This run uses the ASAP7 PDK with modified .lib files. The gates' delay, capacitance and power values were changed, so the results differ from those of the original ASAP7. The other PDK files (.lef, .gds, wire RC) are unchanged.

==> src/rtl/lu_pkg.sv <==
// lu_pkg: shared definitions for the logic_unit_mc execution unit.
//   - lu_op_e    : 4-bit operation codes
//   - lu_state_e : control FSM states
//   - ROTATE_EN  : set when LU_ROTATE_EN is defined (iterative ROL/ROR)
//   - is_shift_op(), is_rotate_op() : op classification helpers
// Build macro: LU_ROTATE_EN. When it is undefined, ROL/ROR are reported as
// illegal and finish in one cycle.
package lu_pkg;

    typedef enum logic [3:0] {
        OP_ADD   = 4'd0,
        OP_SUB   = 4'd1,
        OP_AND   = 4'd2,
        OP_OR    = 4'd3,
        OP_XOR   = 4'd4,
        OP_NOR   = 4'd5,
        OP_SLT   = 4'd6,
        OP_SLTU  = 4'd7,
        OP_PASSA = 4'd8,
        OP_SLL   = 4'd9,
        OP_SRL   = 4'd10,
        OP_SRA   = 4'd11,
        OP_ROL   = 4'd12,
        OP_ROR   = 4'd13,
        OP_BEQ   = 4'd14,
        OP_BNE   = 4'd15
    } lu_op_e;

    typedef enum logic [1:0] {
        ST_IDLE  = 2'd0,
        ST_SHIFT = 2'd1,
        ST_FIN   = 2'd2
    } lu_state_e;

`ifdef LU_ROTATE_EN
    localparam bit ROTATE_EN = 1'b1;
`else
    localparam bit ROTATE_EN = 1'b0;
`endif

    function automatic logic is_rotate_op(input logic [3:0] op);
        return (op == OP_ROL) || (op == OP_ROR);
    endfunction

    // Ops that go through the iterative shifter (when the amount is non-zero).
    function automatic logic is_shift_op(input logic [3:0] op);
        return (op == OP_SLL) || (op == OP_SRL) || (op == OP_SRA) ||
               (ROTATE_EN && is_rotate_op(op));
    endfunction

endpackage

==> src/rtl/lu_iter_shifter.sv <==
// lu_iter_shifter: iterative shifter/rotator used by logic_unit_mc.
// Shifts a captured operand by up to SHIFT_STEP bits per enabled cycle until
// the remaining amount is exhausted.
// Ports:
//   clk, reset   clock / asynchronous active-high reset
//   load         capture data_in, amount and the shift kind decoded from op
//   step_en      perform one step this cycle
//   op           operation code (SLL/SRL/SRA/ROL/ROR)
//   data_in      operand to shift
//   amount       total shift amount (non-zero when load is used)
//   shreg_next   value the register will hold after the current step
//   last_step    current step consumes the remaining amount
module lu_iter_shifter
    import lu_pkg::*;
#(
    parameter  int W          = 32,
    parameter  int SHIFT_STEP = 1,
    localparam int SAW        = $clog2(W)
) (
    input  logic           clk,
    input  logic           reset,
    input  logic           load,
    input  logic           step_en,
    input  logic [3:0]     op,
    input  logic [W-1:0]   data_in,
    input  logic [SAW-1:0] amount,
    output logic [W-1:0]   shreg_next,
    output logic           last_step
);

    localparam logic [SAW-1:0] STEP_AMT = SAW'(SHIFT_STEP);

    logic [W-1:0]   shreg_q, shreg_d;
    logic [SAW-1:0] rem_q, rem_d;
    logic           left_q, left_d;
    logic           arith_q, arith_d;
    logic           rotate_q, rotate_d;

    logic [SAW-1:0] k;
    logic [SAW-1:0] k_inv;
    logic [W-1:0]   step_val;

    always_comb begin
        k     = (rem_q < STEP_AMT) ? rem_q : STEP_AMT;
        // W-k modulo W; k is never 0 while stepping, so the wrap term is exact.
        k_inv = '0 - k;
        if (left_q) begin
            if (rotate_q) step_val = (shreg_q << k) | (shreg_q >> k_inv);
            else          step_val = shreg_q << k;
        end else begin
            if (rotate_q)     step_val = (shreg_q >> k) | (shreg_q << k_inv);
            else if (arith_q) step_val = $signed(shreg_q) >>> k;
            else              step_val = shreg_q >> k;
        end
    end

    assign shreg_next = step_val;
    assign last_step  = (rem_q <= STEP_AMT);

    always_comb begin
        shreg_d  = shreg_q;
        rem_d    = rem_q;
        left_d   = left_q;
        arith_d  = arith_q;
        rotate_d = rotate_q;
        if (load) begin
            shreg_d  = data_in;
            rem_d    = amount;
            left_d   = (op == OP_SLL) || (op == OP_ROL);
            arith_d  = (op == OP_SRA);
            rotate_d = is_rotate_op(op);
        end else if (step_en) begin
            shreg_d = step_val;
            rem_d   = rem_q - k;
        end
    end

    always_ff @(posedge clk or posedge reset) begin
        if (reset) begin
            shreg_q  <= '0;
            rem_q    <= '0;
            left_q   <= 1'b0;
            arith_q  <= 1'b0;
            rotate_q <= 1'b0;
        end else begin
            shreg_q  <= shreg_d;
            rem_q    <= rem_d;
            left_q   <= left_d;
            arith_q  <= arith_d;
            rotate_q <= rotate_d;
        end
    end

endmodule

==> src/rtl/logic_unit_mc.sv <==
// logic_unit_mc: multicycle execution unit (ALU, shifts, set-less-than,
// branch compare) behind a start/done handshake.
// Build macro: LU_ROTATE_EN enables iterative ROL/ROR; otherwise they are
// reported through illegal_op.
// Ports:
//   clk, reset        clock / asynchronous active-high reset
//   start             launch an op (only sampled in IDLE)
//   op                operation code (lu_pkg::lu_op_e)
//   src_a, src_b      operands (src_b is the shifted operand)
//   shamt, amt_sel    shift amount: shamt, or src_a[SAW-1:0] when amt_sel=1
//   busy, done        handshake status; done is a one-cycle pulse
//   result, overflow, zero, negative, branch_tk, illegal_op
//                     registered result and flags, valid from done to next done
//
// state    | meaning
// ---------+-------------------------------------------------------
// ST_IDLE  | waiting for start
// ST_SHIFT | iterative shifter running, SHIFT_STEP bits per cycle
// ST_FIN   | result/flags registered, done asserted for this cycle
module logic_unit_mc
    import lu_pkg::*;
#(
    parameter  int W          = 32,
    parameter  int SHIFT_STEP = 1,
    localparam int SAW        = $clog2(W)
) (
    input  logic           clk,
    input  logic           reset,
    input  logic           start,
    input  logic [3:0]     op,
    input  logic [W-1:0]   src_a,
    input  logic [W-1:0]   src_b,
    input  logic [SAW-1:0] shamt,
    input  logic           amt_sel,
    output logic           busy,
    output logic           done,
    output logic [W-1:0]   result,
    output logic           overflow,
    output logic           zero,
    output logic           negative,
    output logic           branch_tk,
    output logic           illegal_op
);

    lu_state_e state_q, state_d;

    logic [W-1:0] result_q, result_d;
    logic         overflow_q, overflow_d;
    logic         zero_q, zero_d;
    logic         negative_q, negative_d;
    logic         branch_tk_q, branch_tk_d;
    logic         illegal_q, illegal_d;

    logic [SAW-1:0] amount;
    logic           launch_shift;
    logic           launch_single;
    logic           shift_active;
    logic [W-1:0]   shreg_next;
    logic           last_step;

    logic [W-1:0] sum, diff;
    logic [W-1:0] alu_res;
    logic         alu_ovf, alu_br, alu_ill;

    assign amount        = amt_sel ? src_a[SAW-1:0] : shamt;
    assign launch_shift  = (state_q == ST_IDLE) && start && is_shift_op(op) && (amount != '0);
    assign launch_single = (state_q == ST_IDLE) && start && !launch_shift;
    assign shift_active  = (state_q == ST_SHIFT);

    // Single-cycle datapath; shift ops only land here with a zero amount.
    always_comb begin
        sum     = src_a + src_b;
        diff    = src_a - src_b;
        alu_res = '0;
        alu_ovf = 1'b0;
        alu_br  = 1'b0;
        alu_ill = 1'b0;
        case (op)
            OP_ADD: begin
                alu_res = sum;
                alu_ovf = (src_a[W-1] == src_b[W-1]) && (sum[W-1] != src_a[W-1]);
            end
            OP_SUB: begin
                alu_res = diff;
                alu_ovf = (src_a[W-1] != src_b[W-1]) && (diff[W-1] != src_a[W-1]);
            end
            OP_AND:   alu_res = src_a & src_b;
            OP_OR:    alu_res = src_a | src_b;
            OP_XOR:   alu_res = src_a ^ src_b;
            OP_NOR:   alu_res = ~(src_a | src_b);
            OP_SLT:   alu_res = {{(W-1){1'b0}}, ($signed(src_a) < $signed(src_b))};
            OP_SLTU:  alu_res = {{(W-1){1'b0}}, (src_a < src_b)};
            OP_PASSA: alu_res = src_a;
            OP_SLL, OP_SRL, OP_SRA: alu_res = src_b;
            OP_ROL, OP_ROR: begin
                if (ROTATE_EN) alu_res = src_b;
                else           alu_ill = 1'b1;
            end
            OP_BEQ: begin
                alu_res = diff;
                alu_br  = (src_a == src_b);
            end
            OP_BNE: begin
                alu_res = diff;
                alu_br  = (src_a != src_b);
            end
            default: alu_res = '0;
        endcase
    end

    lu_iter_shifter #(
        .W          (W),
        .SHIFT_STEP (SHIFT_STEP)
    ) u_shifter (
        .clk        (clk),
        .reset      (reset),
        .load       (launch_shift),
        .step_en    (shift_active),
        .op         (op),
        .data_in    (src_b),
        .amount     (amount),
        .shreg_next (shreg_next),
        .last_step  (last_step)
    );

    always_ff @(posedge clk or posedge reset) begin
        if (reset) state_q <= ST_IDLE;
        else       state_q <= state_d;
    end

    always_comb begin
        state_d = state_q;
        case (state_q)
            ST_IDLE: begin
                if (launch_shift)       state_d = ST_SHIFT;
                else if (launch_single) state_d = ST_FIN;
            end
            ST_SHIFT: if (last_step) state_d = ST_FIN;
            ST_FIN:   state_d = ST_IDLE;
            default:  state_d = ST_IDLE;
        endcase
    end

    always_comb begin
        busy = (state_q != ST_IDLE);
        done = (state_q == ST_FIN);
    end

    // Result registers load on the same edge that enters FIN, so they stay
    // stable through done and until the next op completes.
    always_comb begin
        result_d    = result_q;
        overflow_d  = overflow_q;
        zero_d      = zero_q;
        negative_d  = negative_q;
        branch_tk_d = branch_tk_q;
        illegal_d   = illegal_q;
        if (launch_single) begin
            result_d    = alu_res;
            overflow_d  = alu_ovf;
            zero_d      = (alu_res == '0);
            negative_d  = alu_res[W-1];
            branch_tk_d = alu_br;
            illegal_d   = alu_ill;
        end else if (shift_active && last_step) begin
            result_d    = shreg_next;
            overflow_d  = 1'b0;
            zero_d      = (shreg_next == '0);
            negative_d  = shreg_next[W-1];
            branch_tk_d = 1'b0;
            illegal_d   = 1'b0;
        end
    end

    always_ff @(posedge clk or posedge reset) begin
        if (reset) begin
            result_q    <= '0;
            overflow_q  <= 1'b0;
            zero_q      <= 1'b0;
            negative_q  <= 1'b0;
            branch_tk_q <= 1'b0;
            illegal_q   <= 1'b0;
        end else begin
            result_q    <= result_d;
            overflow_q  <= overflow_d;
            zero_q      <= zero_d;
            negative_q  <= negative_d;
            branch_tk_q <= branch_tk_d;
            illegal_q   <= illegal_d;
        end
    end

    assign result     = result_q;
    assign overflow   = overflow_q;
    assign zero       = zero_q;
    assign negative   = negative_q;
    assign branch_tk  = branch_tk_q;
    assign illegal_op = illegal_q;

endmodule

==> config.mk <==
export PLATFORM = asap7
export DESIGN_NAME = logic_unit_mc
export DESIGN_NICKNAME = d
export VERILOG_FILES = /design/src/rtl/lu_pkg.sv /design/src/rtl/lu_iter_shifter.sv /design/src/rtl/logic_unit_mc.sv
export SDC_FILE = /design/constraint.sdc
export NUM_CORES = 1
export LEC_CHECK = 0
export BUFFER_PORTS_ARGS = -buffer_cell BUFx2_ASAP7_75t_R
export CORE_MARGIN = 2
export CORE_UTILIZATION = 56
export CORNER = WC
export DETAILED_ROUTE_END_ITERATION = 7
export HOLD_SLACK_MARGIN = 5.0
export PLACE_DENSITY = 0.83
export SYNTH_ARGS = -nofsm -noshare
export SYNTH_HDL_FRONTEND = slang
export SYNTH_SLANG_ARGS = --single-unit
export TNS_END_PERCENT = 30
export WC_NLDM_LIB_FILES = /design/modified/asap7sc7p5t_AO_RVT_SS_nldm_211120.lib /design/modified/asap7sc7p5t_INVBUF_RVT_SS_nldm_220122.lib /design/modified/asap7sc7p5t_OA_RVT_SS_nldm_211120.lib /design/modified/asap7sc7p5t_SIMPLE_RVT_SS_nldm_211120.lib /design/modified/asap7sc7p5t_SEQ_RVT_SS_nldm_220123.lib
==> constraint.sdc <==
# times in ps, capacitances in fF
create_clock -name clk -period 750 [get_ports clk]
set_input_delay 75 -clock clk [delete_from_list [all_inputs] [get_ports clk]]
set_output_delay 75 -clock clk [all_outputs]
set_load 5 [all_outputs]
==> asap7_excerpts/config.mk <==
# Excerpt of asap7/config.mk
# The design's config.mk overrides what is set with ?=.
export DONT_USE_CELLS          = *x1p*_ASAP7* *xp*_ASAP7*
export DONT_USE_CELLS          += SDF* ICG*
export MIN_ROUTING_LAYER       ?= M2
export MIN_CLK_ROUTING_LAYER   ?= M4
export MAX_ROUTING_LAYER       ?= M7
==> asap7_excerpts/tech.lef <==
# Excerpt of asap7/lef/asap7_tech_1x_201209.lef
LAYER M2
  TYPE ROUTING ;
  DIRECTION HORIZONTAL ;
  WIDTH 0.018 ;
  PITCH 0.045 0.036 ;
END M2
LAYER M3
  TYPE ROUTING ;
  DIRECTION VERTICAL ;
  PITCH 0.036 ;
  WIDTH 0.018 ;
END M3
LAYER M4
  TYPE ROUTING ;
  DIRECTION HORIZONTAL ;
  PITCH 0.048 ;
  WIDTH 0.024 ;
END M4
LAYER M5
  TYPE ROUTING ;
  DIRECTION VERTICAL ;
  PITCH 0.048 ;
  WIDTH 0.024 ;
END M5
LAYER M6
  TYPE ROUTING ;
  DIRECTION HORIZONTAL ;
  PITCH 0.064 ;
  WIDTH 0.032 ;
END M6
LAYER M7
  TYPE ROUTING ;
  DIRECTION VERTICAL ;
  PITCH 0.064 ;
  WIDTH 0.032 ;
  TYPE ROUTING ;
  DIRECTION VERTICAL ;
END M7
# Excerpt of asap7/lef/asap7sc7p5t_28_R_1x_220121a.lef
SITE asap7sc7p5t
  CLASS CORE ;
  SIZE 0.054 BY 0.270 ;
END asap7sc7p5t
==> asap7_excerpts/setRC.tcl <==
# Excerpt of asap7/setRC.tcl
# Resistance in kohm and capacitance in fF, per um of wire. Final timing uses extracted values instead.
set_layer_rc -layer M2 -resistance 4.62311E-02 -capacitance 1.84542E-01
set_layer_rc -layer M3 -resistance 3.63251E-02 -capacitance 1.53955E-01
set_layer_rc -layer M4 -resistance 2.03083E-02 -capacitance 1.89434E-01
set_layer_rc -layer M5 -resistance 1.93005E-02 -capacitance 1.71593E-01
set_layer_rc -layer M6 -resistance 1.18619E-02 -capacitance 1.76146E-01
set_layer_rc -layer M7 -resistance 1.25311E-02 -capacitance 1.47030E-01
set_wire_rc -signal -resistance 3.23151E-02 -capacitance 1.73323E-01
set_wire_rc -clock -resistance 5.13971E-02 -capacitance 1.44549E-01
==> asap7_excerpts/modified/cells.lib <==
/* modified .lib (not the original values) */
/* An excerpt, not the whole library; the values are the modified ones that the flow read. Cells:
   for some kinds of gate, the type with the most total area after synthesis of run 1. It also
   covers part of the worst setup path after layout of run 1. Delay tables are given for some arcs
   of that path, cut to the rows and columns near its slews and loads. Where several tables fit an
   arc's edges, the slowest sets its delay; tables that set no delay on this path are left out. The
   other tables are samples, cut to their first index points. Units and nominal conditions, the same
   in each file, are given once. Other cells, attributes and tables are omitted. */
/* /design/modified/asap7sc7p5t_AO_RVT_SS_nldm_211120.lib (modified) */
library (asap7sc7p5t_AO_RVT_SS_nldm_211120) {
  delay_model : table_lookup;
  capacitive_load_unit (1,ff);
  leakage_power_unit : "1pW";
  time_unit : "1ps";
  voltage_unit : "1V";
  nom_voltage : 0.63;
  lu_table_template (delay_template_7x7_x1) {
    variable_1 : input_net_transition;
    variable_2 : total_output_net_capacitance;
  }
  power_lut_template (power_template_7x7_x1) {
    variable_1 : input_transition_time;
    variable_2 : total_output_net_capacitance;
  }
  cell (AO21x1_ASAP7_75t_R) {
    area : 0.08748;
    leakage_power () {
      value : 2919.89;
    }
    pin (Y) {
      direction : output;
      function : "(A1 * A2) + (B)";
      timing () {
        related_pin : "B";
        timing_sense : positive_unate;
        timing_type : combinational;
        when : "(!A1 * A2)";
        cell_fall (delay_template_7x7_x1) {
          index_1 ("20, 40");
          index_2 ("1.44, 2.88, 5.76");
          values ( \
            "27.2783, 32.7526, 42.7534", \
            "30.5276, 36.0194, 46.03" \
          );
        }
      }
      internal_power () {
        related_pin : "B";
        when : "(!A1 * !A2)";
        rise_power (power_template_7x7_x1) {
          index_1 ("5, 10, 20");
          index_2 ("0.72, 1.44, 2.88");
          values ( \
            "0.0776134, 0.0801594, 0.0821052", \
            "0.0753652, 0.0780098, 0.0801394", \
            "0.0712316, 0.0735715, 0.0762211" \
          );
        }
      }
    }
    pin (A1) {
      direction : input;
      capacitance : 0.601972;
      rise_capacitance : 0.601972;
      fall_capacitance : 0.59326;
    }
    pin (A2) {
      direction : input;
      capacitance : 0.618055;
      rise_capacitance : 0.617776;
      fall_capacitance : 0.618055;
    }
    pin (B) {
      direction : input;
      capacitance : 0.619095;
      rise_capacitance : 0.614649;
      fall_capacitance : 0.619095;
    }
  }
}
/* /design/modified/asap7sc7p5t_INVBUF_RVT_SS_nldm_220122.lib (modified) */
library (asap7sc7p5t_INVBUF_RVT_SS_nldm_211120) {
  lu_table_template (delay_template_7x7_x1) {
    variable_1 : input_net_transition;
    variable_2 : total_output_net_capacitance;
  }
  cell (BUFx2_ASAP7_75t_R) {
    area : 0.0729;
    leakage_power () {
      value : 4280.99;
    }
    pin (Y) {
      direction : output;
      function : "A";
      timing () {
        related_pin : "A";
        timing_sense : positive_unate;
        timing_type : combinational;
        cell_rise (delay_template_7x7_x1) {
          index_1 ("5, 10, 20");
          index_2 ("1.44, 2.88, 5.76");
          values ( \
            "18.5494, 22.5756, 29.9177", \
            "19.9912, 24.0355, 31.302", \
            "22.7217, 26.7295, 34.0783" \
          );
        }
      }
    }
    pin (A) {
      direction : input;
      capacitance : 0.541955;
      rise_capacitance : 0.541955;
      fall_capacitance : 0.541821;
    }
  }
  cell (INVx1_ASAP7_75t_R) {
    area : 0.04374;
    leakage_power () {
      value : 912.234;
    }
    pin (Y) {
      direction : output;
      function : "!A";
      timing () {
        related_pin : "A";
        timing_sense : negative_unate;
        timing_type : combinational;
        cell_rise (delay_template_7x7_x1) {
          index_1 ("5, 10, 20");
          index_2 ("0.72, 1.44, 2.88");
          values ( \
            "6.95522, 10.2363, 16.7151", \
            "8.19385, 11.4976, 17.9838", \
            "10.647, 14.0202, 20.5209" \
          );
        }
      }
    }
    pin (A) {
      direction : input;
      capacitance : 0.584554;
      rise_capacitance : 0.584554;
      fall_capacitance : 0.583893;
    }
  }
}
/* /design/modified/asap7sc7p5t_OA_RVT_SS_nldm_211120.lib (modified) */
library (asap7sc7p5t_OA_RVT_SS_nldm_211120) {
  lu_table_template (delay_template_7x7_x1) {
    variable_1 : input_net_transition;
    variable_2 : total_output_net_capacitance;
  }
  power_lut_template (power_template_7x7_x1) {
    variable_1 : input_transition_time;
    variable_2 : total_output_net_capacitance;
  }
  cell (OA211x2_ASAP7_75t_R) {
    area : 0.11664;
    pin (Y) {
      direction : output;
      function : "(A1 * B * C) + (A2 * B * C)";
      timing () {
        related_pin : "B";
        timing_sense : positive_unate;
        timing_type : combinational;
        when : "(A1 * A2 * C)";
        cell_fall (delay_template_7x7_x1) {
          index_1 ("20, 40, 80");
          index_2 ("1.44, 2.88");
          values ( \
            "72.5401, 80.3807", \
            "81.3908, 89.2261", \
            "100.544, 108.173" \
          );
        }
      }
    }
    pin (A1) {
      direction : input;
      capacitance : 0.416317;
      rise_capacitance : 0.41405;
      fall_capacitance : 0.416317;
    }
    pin (A2) {
      direction : input;
      capacitance : 0.442891;
      rise_capacitance : 0.442891;
      fall_capacitance : 0.442477;
    }
    pin (B) {
      direction : input;
      capacitance : 0.335747;
      rise_capacitance : 0.335747;
      fall_capacitance : 0.33114;
    }
    pin (C) {
      direction : input;
      capacitance : 0.345144;
      rise_capacitance : 0.345144;
      fall_capacitance : 0.338807;
    }
  }
  cell (OA21x2_ASAP7_75t_R) {
    area : 0.10206;
    leakage_power () {
      value : 3643.69;
    }
    pin (Y) {
      direction : output;
      function : "(A1 * B) + (A2 * B)";
      internal_power () {
        related_pin : "B";
        when : "(!A1 * A2)";
        rise_power (power_template_7x7_x1) {
          index_1 ("5, 10");
          index_2 ("1.44, 2.88");
          values ( \
            "0.18308, 0.191122", \
            "0.180518, 0.188277" \
          );
        }
      }
    }
    pin (A1) {
      direction : input;
      capacitance : 0.471965;
      rise_capacitance : 0.467665;
      fall_capacitance : 0.471965;
    }
    pin (A2) {
      direction : input;
      capacitance : 0.49949;
      rise_capacitance : 0.49949;
      fall_capacitance : 0.498773;
    }
    pin (B) {
      direction : input;
      capacitance : 0.489079;
      rise_capacitance : 0.489079;
      fall_capacitance : 0.483503;
    }
  }
}
/* /design/modified/asap7sc7p5t_SIMPLE_RVT_SS_nldm_211120.lib (modified) */
library (asap7sc7p5t_SIMPLE_RVT_SS_nldm_211120) {
  lu_table_template (delay_template_7x7_x1) {
    variable_1 : input_net_transition;
    variable_2 : total_output_net_capacitance;
  }
  cell (AND2x2_ASAP7_75t_R) {
    area : 0.08748;
    leakage_power () {
      value : 3771.63;
    }
    pin (Y) {
      direction : output;
      function : "(A * B)";
    }
    pin (A) {
      direction : input;
      capacitance : 0.402746;
      rise_capacitance : 0.402746;
      fall_capacitance : 0.393439;
    }
    pin (B) {
      direction : input;
      capacitance : 0.441349;
      rise_capacitance : 0.440899;
      fall_capacitance : 0.441349;
    }
  }
  cell (AND4x1_ASAP7_75t_R) {
    area : 0.10206;
    pin (Y) {
      direction : output;
      function : "(A * B * C * D)";
      timing () {
        related_pin : "C";
        timing_sense : positive_unate;
        timing_type : combinational;
        cell_rise (delay_template_7x7_x1) {
          index_1 ("20, 40, 80");
          index_2 ("1.44, 2.88");
          values ( \
            "58.7616, 71.0597", \
            "63.1009, 75.3506", \
            "70.8344, 83.4129" \
          );
        }
      }
    }
    pin (A) {
      direction : input;
      capacitance : 0.497755;
      rise_capacitance : 0.497163;
      fall_capacitance : 0.497755;
    }
    pin (B) {
      direction : input;
      capacitance : 0.459847;
      rise_capacitance : 0.459847;
      fall_capacitance : 0.451919;
    }
    pin (C) {
      direction : input;
      capacitance : 0.456578;
      rise_capacitance : 0.456578;
      fall_capacitance : 0.447271;
    }
    pin (D) {
      direction : input;
      capacitance : 0.473833;
      rise_capacitance : 0.473833;
      fall_capacitance : 0.463322;
    }
  }
  cell (MAJx2_ASAP7_75t_R) {
    area : 0.13122;
    leakage_power () {
      value : 4305.04;
    }
    pin (Y) {
      direction : output;
      function : "(A * B) + (A * C) + (B * C)";
      timing () {
        related_pin : "A";
        timing_sense : positive_unate;
        timing_type : combinational;
        cell_rise (delay_template_7x7_x1) {
          index_1 ("5, 10, 20");
          index_2 ("1.44, 2.88");
          values ( \
            "33.9297, 40.2315", \
            "35.5619, 41.8461", \
            "38.9828, 45.2532" \
          );
        }
      }
    }
    pin (A) {
      direction : input;
      capacitance : 0.60035;
      rise_capacitance : 0.600042;
      fall_capacitance : 0.60035;
    }
    pin (B) {
      direction : input;
      capacitance : 1.12993;
      rise_capacitance : 1.12086;
      fall_capacitance : 1.12993;
    }
    pin (C) {
      direction : input;
      capacitance : 0.953231;
      rise_capacitance : 0.953231;
      fall_capacitance : 0.951387;
    }
  }
  cell (NAND2x1_ASAP7_75t_R) {
    area : 0.08748;
    leakage_power () {
      value : 1815.42;
    }
    pin (Y) {
      direction : output;
      function : "(!A) + (!B)";
      timing () {
        related_pin : "B";
        timing_sense : negative_unate;
        timing_type : combinational;
        cell_fall (delay_template_7x7_x1) {
          index_1 ("20, 40, 80");
          index_2 ("2.88, 5.76, 11.52");
          values ( \
            "30.5378, 46.8616, 79.3693", \
            "39.4634, 56.1559, 88.3502", \
            "52.1628, 73.0855, 106.394" \
          );
        }
      }
    }
    pin (A) {
      direction : input;
      capacitance : 0.998891;
      rise_capacitance : 0.998891;
      fall_capacitance : 0.963814;
    }
    pin (B) {
      direction : input;
      capacitance : 0.9984;
      rise_capacitance : 0.9983;
      fall_capacitance : 0.9984;
    }
  }
  cell (NOR2x1_ASAP7_75t_R) {
    area : 0.08748;
    leakage_power () {
      value : 3137.87;
    }
    pin (Y) {
      direction : output;
      function : "(!A * !B)";
      timing () {
        related_pin : "A";
        timing_sense : negative_unate;
        timing_type : combinational;
        cell_rise (delay_template_7x7_x1) {
          index_1 ("5, 10");
          index_2 ("0.72, 1.44");
          values ( \
            "15.1997, 20.2683", \
            "16.9787, 22.0849" \
          );
        }
      }
    }
    pin (A) {
      direction : input;
      capacitance : 0.864989;
      rise_capacitance : 0.840045;
      fall_capacitance : 0.864989;
    }
    pin (B) {
      direction : input;
      capacitance : 0.879202;
      rise_capacitance : 0.879202;
      fall_capacitance : 0.877617;
    }
  }
  cell (OR2x2_ASAP7_75t_R) {
    area : 0.08748;
    leakage_power () {
      value : 3749.72;
    }
    pin (Y) {
      direction : output;
      function : "(A) + (B)";
    }
    pin (A) {
      direction : input;
      capacitance : 0.397349;
      rise_capacitance : 0.3903;
      fall_capacitance : 0.397349;
    }
    pin (B) {
      direction : input;
      capacitance : 0.40893;
      rise_capacitance : 0.40893;
      fall_capacitance : 0.408085;
    }
  }
  cell (OR5x1_ASAP7_75t_R) {
    area : 0.11664;
    pin (Y) {
      direction : output;
      function : "(A) + (B) + (C) + (D) + (E)";
      timing () {
        related_pin : "E";
        timing_sense : positive_unate;
        timing_type : combinational;
        cell_fall (delay_template_7x7_x1) {
          index_1 ("10, 20, 40");
          index_2 ("0.72, 1.44");
          values ( \
            "81.8543, 89.9413", \
            "84.0333, 92.106", \
            "87.5482, 95.6167" \
          );
        }
      }
    }
    pin (A) {
      direction : input;
      capacitance : 0.405769;
      rise_capacitance : 0.405769;
      fall_capacitance : 0.40402;
    }
    pin (B) {
      direction : input;
      capacitance : 0.365181;
      rise_capacitance : 0.359943;
      fall_capacitance : 0.365181;
    }
    pin (C) {
      direction : input;
      capacitance : 0.363883;
      rise_capacitance : 0.357064;
      fall_capacitance : 0.363883;
    }
    pin (D) {
      direction : input;
      capacitance : 0.364958;
      rise_capacitance : 0.356926;
      fall_capacitance : 0.364958;
    }
    pin (E) {
      direction : input;
      capacitance : 0.396203;
      rise_capacitance : 0.38734;
      fall_capacitance : 0.396203;
    }
  }
  cell (TIEHIx1_ASAP7_75t_R) {
    area : 0.04374;
    leakage_power () {
      value : 1.5235;
    }
    pin (H) {
      direction : output;
      function : "1";
    }
  }
  cell (XOR2x2_ASAP7_75t_R) {
    area : 0.16038;
    leakage_power () {
      value : 4970.21;
    }
    pin (Y) {
      direction : output;
      function : "(A * !B) + (!A * B)";
      timing () {
        related_pin : "A";
        timing_sense : positive_unate;
        timing_type : combinational;
        when : "!B";
        cell_rise (delay_template_7x7_x1) {
          index_1 ("5, 10, 20");
          index_2 ("1.44, 2.88, 5.76");
          values ( \
            "30.1288, 35.6977, 45.2928", \
            "31.4573, 37.0143, 46.6026", \
            "33.7459, 39.3026, 48.8755" \
          );
        }
      }
    }
    pin (A) {
      direction : input;
      capacitance : 0.965871;
      rise_capacitance : 0.893198;
      fall_capacitance : 0.965871;
    }
    pin (B) {
      direction : input;
      capacitance : 1.02732;
      rise_capacitance : 1.02732;
      fall_capacitance : 1.01819;
    }
  }
}
/* /design/modified/asap7sc7p5t_SEQ_RVT_SS_nldm_220123.lib (modified) */
library (asap7sc7p5t_SEQ_RVT_SS_nldm_220123) {
  lu_table_template (delay_template_7x7) {
    variable_1 : input_net_transition;
    variable_2 : total_output_net_capacitance;
  }
  power_lut_template (passive_power_template_7x1) {
    variable_1 : input_transition_time;
  }
  cell (DFFASRHQNx1_ASAP7_75t_R) {
    area : 0.37908;
    leakage_power () {
      value : 6687.33;
    }
    pin (QN) {
      direction : output;
      function : "IQN";
      timing () {
        related_pin : "CLK";
        timing_sense : non_unate;
        timing_type : rising_edge;
        cell_rise (delay_template_7x7) {
          index_1 ("20, 40, 80");
          index_2 ("1.44, 2.88, 5.76, 11.52");
          values ( \
            "73.9735, 85.1621, 103.683, 135.88", \
            "79.7187, 90.9049, 109.432, 141.681", \
            "88.7652, 99.9536, 118.481, 150.721" \
          );
        }
      }
    }
    pin (CLK) {
      direction : input;
      capacitance : 0.412283;
      rise_capacitance : 0.412283;
      fall_capacitance : 0.411726;
      internal_power () {
        when : "(!D * !RESETN * !SETN * !QN)";
        rise_power (passive_power_template_7x1) {
          index_1 ("5, 10");
          values ( \
            "0.193164, 0.191733" \
          );
        }
      }
    }
    pin (D) {
      direction : input;
      capacitance : 0.50142;
      rise_capacitance : 0.50142;
      fall_capacitance : 0.495608;
    }
    pin (RESETN) {
      direction : input;
      capacitance : 0.668824;
      rise_capacitance : 0.668824;
      fall_capacitance : 0.666013;
    }
    pin (SETN) {
      direction : input;
      capacitance : 0.975089;
      rise_capacitance : 0.975089;
      fall_capacitance : 0.974605;
    }
    ff (IQN,IQNN) {
      clear : "!SETN";
      clocked_on : "CLK";
      next_state : "!D";
      preset : "!RESETN";
    }
  }
}
The following results are with the modified .lib, not the original.
== Yosys cells after proc, flatten, opt, wreduce, memory -nomap -nowiden ==
Cells that the tools add are included.

* Shift-type cells: 5
* Add/subtract/negate cells: 4
* Bitwise gates (word level): 6
* $lt $le $gt $ge: 4
* Eq/ne operators: 25
* Muxes and demuxes: 28
* Reductions and logical operators: 24

{| class="wikitable"
|+ Operator list
! kind !! count
|-
| 32-bit one-hot mux with 10 select lines || 1
|-
| 32-bit 2-to-1 mux || 8
|-
| 32-bit bitwise OR || 3
|-
| 32-bit zero test || 2
|-
| 32-bit < comparator || 2
|-
| 32-bit by 5-bit left shift with 32-bit output || 2
|-
| 32-bit by 5-bit >> shifter with 32-bit output || 2
|-
| 32-bit adder || 1
|-
| 32-bit bitwise AND || 1
|-
| 32-bit == test || 1
|-
| 4-bit == test, second input constant || 8
|-
| 32-bit inequality test || 1
|-
| 32-bit inverter || 1
|-
| 32-bit by 5-bit >>> shifter with 32-bit output || 1
|-
| 32-bit subtractor || 1
|-
| 32-bit XOR || 1
|-
| 5-bit 2-to-1 mux || 4
|-
| 4-bit by 3-bit == test with 1-bit output, second input constant || 4
|-
| 1-bit 2-to-1 mux || 9
|-
| 4-bit by 2-bit == test with 1-bit output, second input constant || 2
|-
| 1-bit logical AND || 7
|-
| 2-bit 2-to-1 mux || 3
|-
| 2-bit nonzero test || 3
|-
| 3-bit OR reduction || 2
|-
| 20 further kinds || 26
|}

* Bits in registers: 79
* Input bits: 77
* Logic and storage cells: 108

== Logic depth before layout (Yosys ltp) ==
Gate-level depths: netlist of run 1.

* Depth in word-level cells: 10
* Gate-level depth with buffers: 14

== Cells and area by module ==
A second synthesis of run 1 with hierarchy kept.

* Cell total of the unflattened synthesis: 1,603
* Area total of the unflattened synthesis: 183.766 µm²

{| class="wikitable"
|+ Modules (own cells, without submodules)
! module !! instances !! area each (µm²) !! sequential area each (µm²) !! cells each
|-
| logic_unit_mc || 1 || 137.912 || 14.405 || 1,259
|-
| lu_iter_shifter || 1 || 45.854 || 15.163 || 344
|}

== Least setup slack after synthesis of run 1 ==
No wires, ideal clock.

* Path kind: input -> register
* From: input src_b[0]
* To: register zero_q, in the netlist zero
* Buffers on the path: 1
* Arrival time: 815.5 ps
* Library setup time: 27.5 ps
* Slack: -93.0 ps
* Cell stages on the path: 14
* Path through: BUFx2 > AND2x2 > FAx1 > MAJx2 > OA211x2 > AND2x2 > OR5x1 > OAI22x1 > AND5x1 > AND5x1 > AND5x1 > AND4x1 > AND3x1 > AO31x2

* Word-level cells in the longest chain between the ends: 5

{| class="wikitable"
|+ Ends and longest elaborated chain
! element !! line !! text
|-
| from (decl) || logic_unit_mc.sv:32 || <nowiki>input logic [W-1:0] src_b,</nowiki>
|-
| branches (longest 2 deep; another with 32-bit adder) || - ||
|-
| 32-bit one-hot mux with 10 select lines * || logic_unit_mc.sv:78 || <nowiki>case (op)</nowiki>
|-
| 32-bit zero test * || logic_unit_mc.sv:161 || <nowiki>zero_d = (alu_res == '0);</nowiki>
|-
| 1-bit 2-to-1 mux * || logic_unit_mc.sv:158 || <nowiki>if (launch_single) begin</nowiki>
|-
| to (signal assigned) || logic_unit_mc.sv:186 || <nowiki>zero_q <= zero_d;</nowiki>
|-
| to (decl) || logic_unit_mc.sv:49 || <nowiki>logic zero_q, zero_d;</nowiki>
|}

Mark *: on every way between the ends.
A chain may end at the register's enable or synchronous reset.

== Worst setup path after layout of run 1 ==
* From: register u_shifter.rem_q[3]
* To: register zero_q, in the netlist zero

* Word-level cells in the longest chain between the ends: 10

{| class="wikitable"
|+ Ends and longest elaborated chain
! element !! line !! text
|-
| from (decl) || lu_iter_shifter.sv:34 || <nowiki>logic [SAW-1:0] rem_q, rem_d;</nowiki>
|-
| from (signal assigned) || lu_iter_shifter.sv:87 || <nowiki>rem_q <= rem_d;</nowiki>
|-
| 5-bit by 1-bit < comparator with 1-bit output || lu_iter_shifter.sv:44 || <nowiki>k = (rem_q < STEP_AMT) ? rem_q : STEP_AMT;</nowiki>
|-
| 5-bit 2-to-1 mux || lu_iter_shifter.sv:44 ||
|-
| 1-bit by 5-bit subtractor with 5-bit output || lu_iter_shifter.sv:46 || <nowiki>k_inv = '0 - k;</nowiki>
|-
| 32-bit by 5-bit left shift with 32-bit output or 32-bit by 5-bit >> shifter with 32-bit output (tied branches) || lu_iter_shifter.sv:51, lu_iter_shifter.sv:48 ||
|-
| 32-bit bitwise OR, on equally long branches || lu_iter_shifter.sv:51, lu_iter_shifter.sv:48 ||
|-
| 32-bit 2-to-1 mux, on equally long branches || lu_iter_shifter.sv:51, lu_iter_shifter.sv:48 ||
|-
| 32-bit 2-to-1 mux || lu_iter_shifter.sv:47 || <nowiki>if (left_q) begin</nowiki>
|-
| 32-bit zero test || logic_unit_mc.sv:168 || <nowiki>zero_d = (shreg_next == '0);</nowiki>
|-
| 1-bit 2-to-1 mux || logic_unit_mc.sv:165 || <nowiki>end else if (shift_active && last_step) begin</nowiki>
|-
| 1-bit 2-to-1 mux || logic_unit_mc.sv:158 ||
|}

Parallel ways exist; a longest one is shown, timed or not. The select of a mux whose other input is x is not followed.

== Cells and area after synthesis of run 1, for the excerpt's cell types ==
{| class="wikitable"
|+ Instances and area
! library cell !! count !! total area (µm²)
|-
| DFFASRHQNx1 || 78 || 29.568
|-
| AO21x1 || 189 || 16.534
|-
| OA21x2 || 111 || 11.329
|-
| BUFx2 || 130 || 9.477
|-
| AND2x2 || 93 || 8.136
|-
| NAND2x1 || 87 || 7.611
|-
| XOR2x2 || 44 || 7.057
|-
| INVx1 || 161 || 7.042
|-
| MAJx2 || 53 || 6.955
|-
| OA211x2 || 58 || 6.765
|-
| NOR2x1 || 58 || 5.074
|-
| OR2x2 || 38 || 3.324
|-
| AND4x1 || 25 || 2.552
|-
| OR5x1 || 6 || 0.700
|-
| TIEHIx1 || 1 || 0.044
|-
| other types (38) || 434 || 56.002
|-
| total || 1,566 || 178.168
|}

== Cell delays on the worst setup path of the routed design of run 1 ==
With extracted wires. A load is pins plus wire; the timer also models wire resistance, so a delay can differ from the table's value at that load.

* Path kind: register -> register
* Launch clock arrival: 70.1 ps

{| class="wikitable"
|+ Arc by arc
! library cell !! arc !! edges !! wire delay to the input (ps) !! input slew (ps) !! fanout !! output load (fF) !! cell delay (ps)
|-
| DFFASRHQNx1 || CLK to QN || rise to rise || 0.0 || 30.4 || 3 || 3.03 || 89.0
|-
| AND4x1 || C to Y || rise to rise || 0.3 || 53.9 || 2 || 1.73 || 68.2
|-
| NAND2x1 || B to Y || rise to fall || 0.1 || 42.0 || 9 || 5.19 || 53.0
|-
| OA211x2 || B to Y || fall to fall || 1.5 || 79.7 || 1 || 0.75 || 96.7
|-
| AO21x1 || B to Y || fall to fall || 0.1 || 26.0 || 3 || 2.28 || 31.3
|-
| OR4x1 || C to Y || fall to fall || 0.2 || 22.4 || 1 || 0.58 || 66.0
|-
| OR5x1 || E to Y || fall to fall || 0.0 || 23.3 || 1 || 0.97 || 87.4
|-
| OR5x1 || D to Y || fall to fall || 0.1 || 32.5 || 1 || 0.57 || 83.4
|-
| OR4x2 || B to Y || fall to fall || 0.0 || 27.2 || 1 || 1.50 || 81.7
|-
| OAI21x1 || B to Y || fall to rise || 0.2 || 32.0 || 1 || 1.06 || 21.9
|-
| AO31x2 || B to Y || rise to rise || 0.1 || 45.4 || 1 || 0.58 || 29.5
|}

* Arrival time: 781.0 ps
* Required time: 795.6 ps
* Slack: 14.5 ps

The following results are with the modified .lib, not the original.
==> reports/metrics.cfg, run 1 <==
[clock_network]
clk_path_buf_depth=2
clk_pin_slew_ps=30
cts_max_level=3
ctsHoldBuffers=0
cts_sinks=78
post_cts_resized=0
postCtsSetupBuffers=0
cts_buffers=9
cts_tree=built
root_buffer=BUFx4
clk_latency_ps=70

[global_routing]
groute.usage.overall_pct=13.00
gr-total-overflow=0
grt_max_degree=47
grt_first_pass_wirelength_um=8068
grt_pass1_vias=14730

[timing]
finalSetupViolations=0
hold_slack_ps=44.01
grt_setup_unrepaired=no
period_share_pct=98.06
skew_ps=5.332
post-route-worst-setup-slack_ps=14.53
fmaxAchievable_mhz=1360
slew_headroom_pct=27.51
final_max_slew_viol_count=0
period_minus_slack_ps=735.5
finalHoldViolations=0
tightest_slew_ps=232.0

[synthesis]
synth_most_common_cell=AO21x1
yosysWarnings=1
synth.distinct_cells=53
synth-async-reset-ratio_pct=100.0
synthCells=1566
yosys-top-cells-count=AO21x1, INVx1, BUFx2, OA21x2, AND2x2
avgSynthCellArea_um2=0.1138
netlist_area_um2=178.2
synth_top_area_cell=DFFASRHQNx1
ys.flop_type=DFFASRHQNx1
ys_seq_elements=78
yosysSeqAreaShare_pct=16.60
synth.top_cell.area_share_pct=16.60
ys_top_cells_by_area=DFFASRHQNx1, AO21x1, OA21x2, BUFx2, AO32x1

[layout]
layout.nets=1840
final_cells=1896
seq_area_um2=29.57
multi_input_area_um2=130.3
area_growth_pct=9.525
drive_gt1_share_pct=41.11
nFillCells=1724
num_antenna_cells=0
final_cell_area_um2=195.1

[hold_path]
hp-start=shamt[4]
hp-class=in2reg

[critical_path]
r2r_slack_ps=15
path_max_fanout=9
crit_start=u_shifter.rem_q[3]$_DFFE_PP0P_
cp-end-kind=flop
endpoint=zero$_DFFE_PP0P_
r2r-start=u_shifter.rem_q[3]$_DFFE_PP0P_
critPathLaunchType=flop
crit_arrival_ps=781
crit_required_ps=796
ff2ff_path_depth=10
reg2reg_to=zero$_DFFE_PP0P_
path_class=reg2reg

[place]
dpl_cell_area_um2=193.0
detailed_place_hpwl_um=4313
io_buffers=115
gp_congestion=0.6543
place_ws_ps=-47.85
placed_cells=1880

[die]
ios=116
fp.dieArea_um2=476.8
core_um2=311.8
die_h_um=21.84
start_util_pct=57.14
rows=65
chipWidth_um=21.84

[detailed_routing]
ant_nets=0
vias=16980
routed_wl_um=5460
drt_iter0_markers=551
wl_per_cell_um=2.880
first_pass_iters=4
viasPerCell=8.954
drc=0

[power]
swShare_pct=43.17
sequentialPowerShare_pct=20.4
irDropWorstVdd_mv=2.339
p_total_uw=820.8
power_frac_comb_pct=67.7
clkPwrFrac_pct=11.8
internal_power_uw=463.0
powerDensity_nw_per_um2=4206
switching_power_uw=354.4
p_leak_uw=3.496

[run_status]
outcome=finished, final reports clean

[job]
cap_violations=0

==> power by group through the flow <==
stage          clock network (µW)  registers (µW)  logic, µW
6_report                     97.3             168        556
5_1_grt                      99.9             169        572
4_1_cts                      96.9             167        549
3_5_place_dp                    0             169        547
3_3_place_gp                    0             168        541
2_1_floorplan                   0             165        447
==> cell usage in the layout, fill, tap and decap left out, types with 30 or more instances in the layout <==
cell type / netlist / final
AO221x1: 30 / 30
AO22x1: 38 / 38
AND2x2: 93 / 92
TIEHIx1: 1 / 78
INVx1: 161 / 158
MAJx2: 53 / 53
OA211x2: 58 / 58
BUFx2: 130 / 236
AND3x1: 60 / 60
OR2x2: 38 / 38
AO32x1: 74 / 74
OR3x1: 30 / 30
NAND2x1: 87 / 87
XOR2x2: 44 / 44
NOR2x1: 58 / 58
OA21x2: 111 / 111
DFFASRHQNx1: 78 / 78
AO21x1: 189 / 189
==> area by class of cell <==
| type | count | share of cell area, % |
|---|---|---|
| Timing Repair Buffer | 250 | 9.579 |
| Multi-Input combinational cell | 1182 | 66.80 |
| Inverter | 162 | 3.661 |
| Tie cell | 78 | 1.748 |
| Clock inverter | 5 | 0.2017 |
| Tap cell | 130 | 1.943 |
| Clock buffer | 11 | 0.9190 |
| Sequential cell | 78 | 15.15 |
==> metrics by stage <==
stage          setup TNS, ps  utilization [%]
2_1_floorplan         -31.95                -
3_3_place_gp          -44.07            61.88
3_5_place_dp          -58.91            61.88
4_1_cts                    0            62.59
5_1_grt                    0            62.59
6_report                   0            62.59
==> metal layers <==
metal  wire, µm  track usage, %  part of all wire, %
M2         1584           28.04                   29
M3         2632           26.78                   48
M4          998           4.886                   18
M5          236           3.314                  4.3
M6            7               0                 0.13
M7            0               0                    0
==> critical path, cell delays in order (launching register included) <==
cell and delay [ps]:
DFFASRHQNx1 89, AND4x1 68, NAND2x1 53, OA211x2 97, AO21x1 31, OR4x1 66, OR5x1 87, OR5x1 83
OR4x2 82, OAI21x1 22, AO31x2 29
==> cell families (layout without fill, tap and decap cells) <==
group                      after synthesis  count (layout)  share of synthesized area, %
buffers and inverters                  305             428                         10.25
AOI/OAI and AO/OA                      621             621                         40.13
xor gates and xnor gates                72              72                         6.506
adders and majority gates               55              55                         4.133
and+or+nand+nor                        434             434                         22.36
DFF                                     78              78                         16.60
other                                    1              78                       0.02455
==> sequential cells by signal (all words and copies together) (netlist names) <==
register / count
overflow: 1
u_shifter.shreg_q: 32
u_shifter.rotate_q: 1
state_q: 2
branch_tk: 1
result: 32
illegal_op: 1
u_shifter.rem_q: 5
u_shifter.arith_q: 1
zero: 1
u_shifter.left_q: 1
==> how the worst min path moves through the flow <==
stage	end	cells after the start
after CTS	u_shifter.rem_q[4]$_DFFE_PP0P_	3
after global routing	u_shifter.rem_q[4]$_DFFE_PP0P_	3
after detailed placement	overflow$_DFFE_PP0P_	1
final	u_shifter.rem_q[4]$_DFFE_PP0P_	3
after global placement	overflow$_DFFE_PP0P_	1
after floorplan	result[8]$_DFFE_PP0P_	1
Note: power is estimated with default switching activity, not from simulation.
==> inputs of run 2 (changes only) <==
Settings changed: CELL_PAD_IN_SITES_DETAIL_PLACEMENT set to 0, CELL_PAD_IN_SITES_GLOBAL_PLACEMENT set to 2, CORE_UTILIZATION 56 to 36, GPL_TIMING_DRIVEN set to 0, PLACE_DENSITY 0.83 to 0.84.
The following results are with the modified .lib, not the original.
==> run 2 against run 1 <==
The flow now finishes with violations (setup timing); via count grew 0.92%; design area rose by 0.57%; sequential power about the same; setup slack got worse by 36 ps; clock skew about the same; die area increased by 44%; clock-buffer cell count stayed put; sequential cell count is the same; combinational power increased by 2%; first-iteration DRC count fell by 15%; critical endpoint unchanged; largest cell class unchanged.
==> reports/metrics.cfg, run 2 (synthesis results as in run 1) <==
[run_status]
outcome=finished, violations left
violations=setup timing

[power]
internal_power_uw=461.1
switching_power_uw=367.1
power_frac_comb_pct=68.4
sequentialPowerShare_pct=20.5
clkPwrFrac_pct=11.1
powerDensity_nw_per_um2=4238
p_leak_uw=3.540
swShare_pct=44.14
irDropWorstVdd_mv=2.178

[detailed_routing]
routed_wl_um=6453
wl_per_cell_um=3.368
viasPerCell=8.942
ant_nets=0
drc=0
wl_m2_um=2429
dr_wl_m4_um=778
drt_iter0_markers=467
vias=17130
m3_length_um=3069
first_pass_iters=6

[layout]
final_cell_area_um2=196.3
layout.nets=1828
multi_input_area_um2=130.5
layout_commonest_cell=BUFx2
seq_area_um2=29.57
nFillCells=2683
num_antenna_cells=0
drive_gt1_share_pct=40.82
layout_common_cells=BUFx2, AO21x1, INVx1
area_growth_pct=10.16

[timing]
finalHoldViolations=0
period_share_pct=102.9
grt_setup_unrepaired=yes
post-route-worst-setup-slack_ps=-21.58
tns_ps=-21.58
finalSetupViolations=1
skew_ps=5.365
slew_headroom_pct=45.89
final_max_slew_viol_count=0
tightest_slew_ps=173.2
fmaxAchievable_mhz=1296
period_minus_slack_ps=771.6

[place]
io_buffers=83
dpl_cell_area_um2=192.9
gp_congestion=0.6383
detailed_place_hpwl_um=5175

[critical_path]
path_class=in2reg
r2r_slack_ps=2
critPathLaunchType=input port
ff2ff_path_depth=11
crit_arrival_ps=804
crit_required_ps=782
worstPathCellList=BUFx12f > INVx5 > AND2x4 > FAx1 > MAJx2 > OA211x2 > AND2x2 > OR5x1 > OAI22x1 > AND5x1 > AND5x1 > AND5x1 > AND4x1 > AND3x1 > AO31x2
path_max_fanout=3
cp-end-kind=flop
critPathTopFamily=simple AND/OR/NAND/NOR gates
slowest_delay_ps=80
reg2reg_to=zero$_DFFE_PP0P_
crit_path_top_delay_cell=AND5x1
crit_buf_inv=2
r2r-start=u_shifter.rem_q[1]$_DFFE_PP0P_
crit_path_frequent_cell=AND5x1

[die]
ios=116
chipWidth_um=26.25
fp.dieArea_um2=688.9
core_um2=485.4
rows=81
start_util_pct=36.71
die_h_um=26.25

[clock_network]
cts_tree=built
cts_max_level=3
clk_pin_slew_ps=18
root_buffer=BUFx8
cts_buffers=9
clk_latency_ps=61
cts_sinks=78
clk_path_buf_depth=2

[global_routing]
gr-total-overflow=0
grt_max_degree=41
groute.usage.overall_pct=10.60
grt_pass1_vias=14480
grt_first_pass_wirelength_um=9125

[hold_path]
hp-class=in2async

[job]
cap_violations=0

[run 2: changes by cell type in the layout (fill, tap and decap cells not counted), sizes merged]
cell,change
BUF,-12
[run 2: worst max-delay path by stage]
stage / from / to / slack (ps) / cells past startpoint
after CTS: src_a[0] / zero$_DFFE_PP0P_ / -24 / 15
after floorplan: src_b[0] / zero$_DFFE_PP0P_ / -32 / 14
after detailed placement: src_a[0] / zero$_DFFE_PP0P_ / -140 / 15
final: src_a[0] / zero$_DFFE_PP0P_ / -22 / 15
after global routing: src_a[0] / zero$_DFFE_PP0P_ / -24 / 15
after global placement: src_a[0] / zero$_DFFE_PP0P_ / -139 / 15
[run 2: metal layers]
layer | track usage (%) | vias up | part of all wire, %
M7 | 0 | - | 0
M6 | 0 | 0 | 0
M5 | 1.859 | 0 | 2.7
M4 | 2.845 | 125 | 12
M3 | 21.29 | 1405 | 48
M2 | 25.36 | 9624 | 38
M1 | - | 5979 | -
[run 2: per-stage QoR]
step	power (µW)	hold WS [ps]	util [%]	setup slack, ps	std cells
global route	856.9	45.73	40.43	-23.89	1916
CTS	825.9	49.04	40.36	-24.13	1912
detailed placement	731.3	75.33	39.75	-140.1	1889
finish	831.8	44.09	40.43	-21.58	1916
floorplan	612.2	70.08	-	-31.95	1643
global placement	729.6	76.57	39.67	-139.2	1888
[run 2: what timing repair did]
| item | 4_1_cts | 5_1_grt |
|---|---|---|
| hold buffers | 0 | 0 |
| gates resized for setup | 10 | 1 |
| pin swaps | 8 | 11 |
| setup buffers | 7 | 4 |
| cloned | 0 | 0 |
| endpoints found under the setup margin | 1 | 1 |
[run 2: power by group through the flow]
stage | Clock (µW) | Combinational, µW | Sequential, µW
2_1_floorplan | 0 | 447 | 165
3_3_place_gp | 0 | 558 | 171
3_5_place_dp | 0 | 560 | 171
4_1_cts | 92.4 | 563 | 170
5_1_grt | 95.4 | 589 | 173
6_report | 92.1 | 569 | 170
[run 2: area by class of cell]
type / count / share of cell area (%)
timing repair buffer: 95 / 3.766
tie: 78 / 1.738
clock buffer: 11 / 0.8766
clock inverter: 5 / 0.2154
inverter: 162 / 3.670
tap: 162 / 2.407
buffer: 143 / 5.787
multi-input combinational: 1182 / 66.47
sequential: 78 / 15.07
==> inputs of run 3 (changes only) <==
Settings changed: BUFFER_PORTS_ARGS -buffer_cell BUFx2_ASAP7_75t_R to unset, CORE_UTILIZATION 36 to 38, DONT_BUFFER_PORTS set to 1.
The following results are with the modified .lib, not the original.
==> run 3 against run 2 <==
The flow still finishes with violations (setup timing); register-to-register slack about the same; cell count decreased by 4.8%; clock power up 4.5%; global-route usage grew 0.40 points; routed wire length decreased by 1.2%; sequential power is essentially flat; non-clock buffer count down 88; critical endpoint unchanged.
==> reports/metrics.cfg, run 3 (synthesis results as in run 1) <==
[timing]
finalSetupViolations=1
grt_setup_unrepaired=yes
post-route-worst-setup-slack_ps=-9.077
period_minus_slack_ps=759.1
slew_headroom_pct=42.85
tightest_slew_ps=182.9
period_share_pct=101.2
final_max_slew_viol_count=0
fmaxAchievable_mhz=1317
skew_ps=4.499
finalHoldViolations=0
hold_slack_ps=22.86

[critical_path]
slowest_delay_ps=78
crit_arrival_ps=792
crit_path_top_delay_cell=AND5x1
path_max_fanout=10
crit_required_ps=783
path_depth=14
r2r-start=u_shifter.rem_q[1]$_DFFE_PP0P_
path_class=in2reg
critPathTopFamily=simple AND/OR/NAND/NOR gates
worstPathCellList=BUFx12f > AND2x4 > FAx1 > MAJx2 > OA211x2 > AND2x2 > OR5x1 > OAI22x1 > AND5x1 > AND5x1 > AND5x1 > AND4x1 > AND3x1 > AO31x2
crit_buf_inv=1
critPathLaunchType=input port
crit_path_frequent_cell=AND5x1
endpoint=zero$_DFFE_PP0P_
cp-end-kind=flop
crit_start=src_b[0]
reg2reg_to=zero$_DFFE_PP0P_
ff2ff_path_depth=11
r2r_slack_ps=3

[layout]
num_antenna_cells=0
drive_gt1_share_pct=37.64
layout.nets=1740
final_cell_area_um2=189.5
layout_common_cells=AO21x1, INVx1, BUFx2
area_growth_pct=6.383
layout_commonest_cell=AO21x1
utilization_pct=41.14

[detailed_routing]
wl_m2_um=2391
ant_nets=0
routed_wl_um=6377
vias=16700
viasPerCell=9.155
drt_iter0_markers=482
wl_per_cell_um=3.496
dr_wl_m4_um=794
m3_length_um=3016
top_layer=M5
first_pass_iters=4
drc=0

[run_status]
violations=setup timing
outcome=finished, violations left

[clock_network]
cts_tree=built
cts_max_level=3
clk_pin_slew_ps=18
root_buffer=BUFx8
clk_latency_ps=60
cts_buffers=9
cts_sinks=78
ctsHoldBuffers=0
clk_path_buf_depth=2

[global_routing]
grt_pass1_vias=13970
grt_first_pass_wirelength_um=9036
gr-total-overflow=0
grt_max_degree=42
groute.usage.overall_pct=11.00

[job]
cap_violations=0

[die]
fp.dieArea_um2=658.1
die_h_um=25.65
start_util_pct=38.67
rows=79
core_um2=460.7
chipWidth_um=25.65
ios=116

[power]
irDropWorstVdd_mv=2.518
powerDensity_nw_per_um2=4174
p_leak_uw=3.323

[place]
gp_congestion=0.6404
dpl_cell_area_um2=186.8
detailed_place_hpwl_um=5137
io_buffers=0

[hold_path]
hp-class=in2async

-- run 3: metrics by stage --
stage | total power, µW | setup TNS [ps] | setup slack (ps) | instances
after floorplan | 612.2 | -31.95 | -31.95 | 1643
after global placement | 686.0 | -128.3 | -119.1 | 1801
after detailed placement | 688.6 | -135.2 | -121.1 | 1802
after CTS | 786.8 | -11.29 | -11.29 | 1823
after global routing | 815.0 | -32.26 | -32.26 | 1824
final | 791.1 | -9.077 | -9.077 | 1824
-- run 3: routing by layer --
metal,vias to the layer above,global-route usage (%)
M5,0,1.838
M7,-,0
M1,5802,-
M2,9366,26.20
M6,0,0
M3,1396,22.01
M4,134,3.247
-- run 3: how the worst min path moves through the flow --
stage	to	cells past startpoint
floorplan	result[8]$_DFFE_PP0P_	1
global placement	overflow$_DFFE_PP0P_	1
detailed placement	result[4]$_DFFE_PP0P_	1
CTS	result[26]$_DFFE_PP0P_	1
global route	u_shifter.shreg_q[25]$_DFFE_PP0P_	1
finish	u_shifter.shreg_q[25]$_DFFE_PP0P_	1
-- run 3: timing repair --
item | 4_1_cts | 5_1_grt
endpoints found under the setup margin | 1 | 1
gates resized for setup | 1 | 1
pin swaps | 6 | 1
setup buffers | 5 | 1
-- run 3: report_power, final --
part | total, µW | internal, µW | switching [µW] | leakage (µW)
Clock | 96.2 | 58.7 | 37.4 | 0.0853
Combinational | 525 | 235 | 287 | 2.94
Sequential | 170 | 139 | 30.7 | 0.297
-- run 3: area by class of cell --
class	instances	area, µm²
fillers	2524	271.2
flip-flops and latches	78	29.57
repair buffers	7	0.7582
tie cells	78	3.412
plain buffers	143	11.36
clock inverters	5	0.4082
multi-input cells	1182	130.5
well taps	158	4.607
clock buffers	11	1.823
inverters	162	7.144
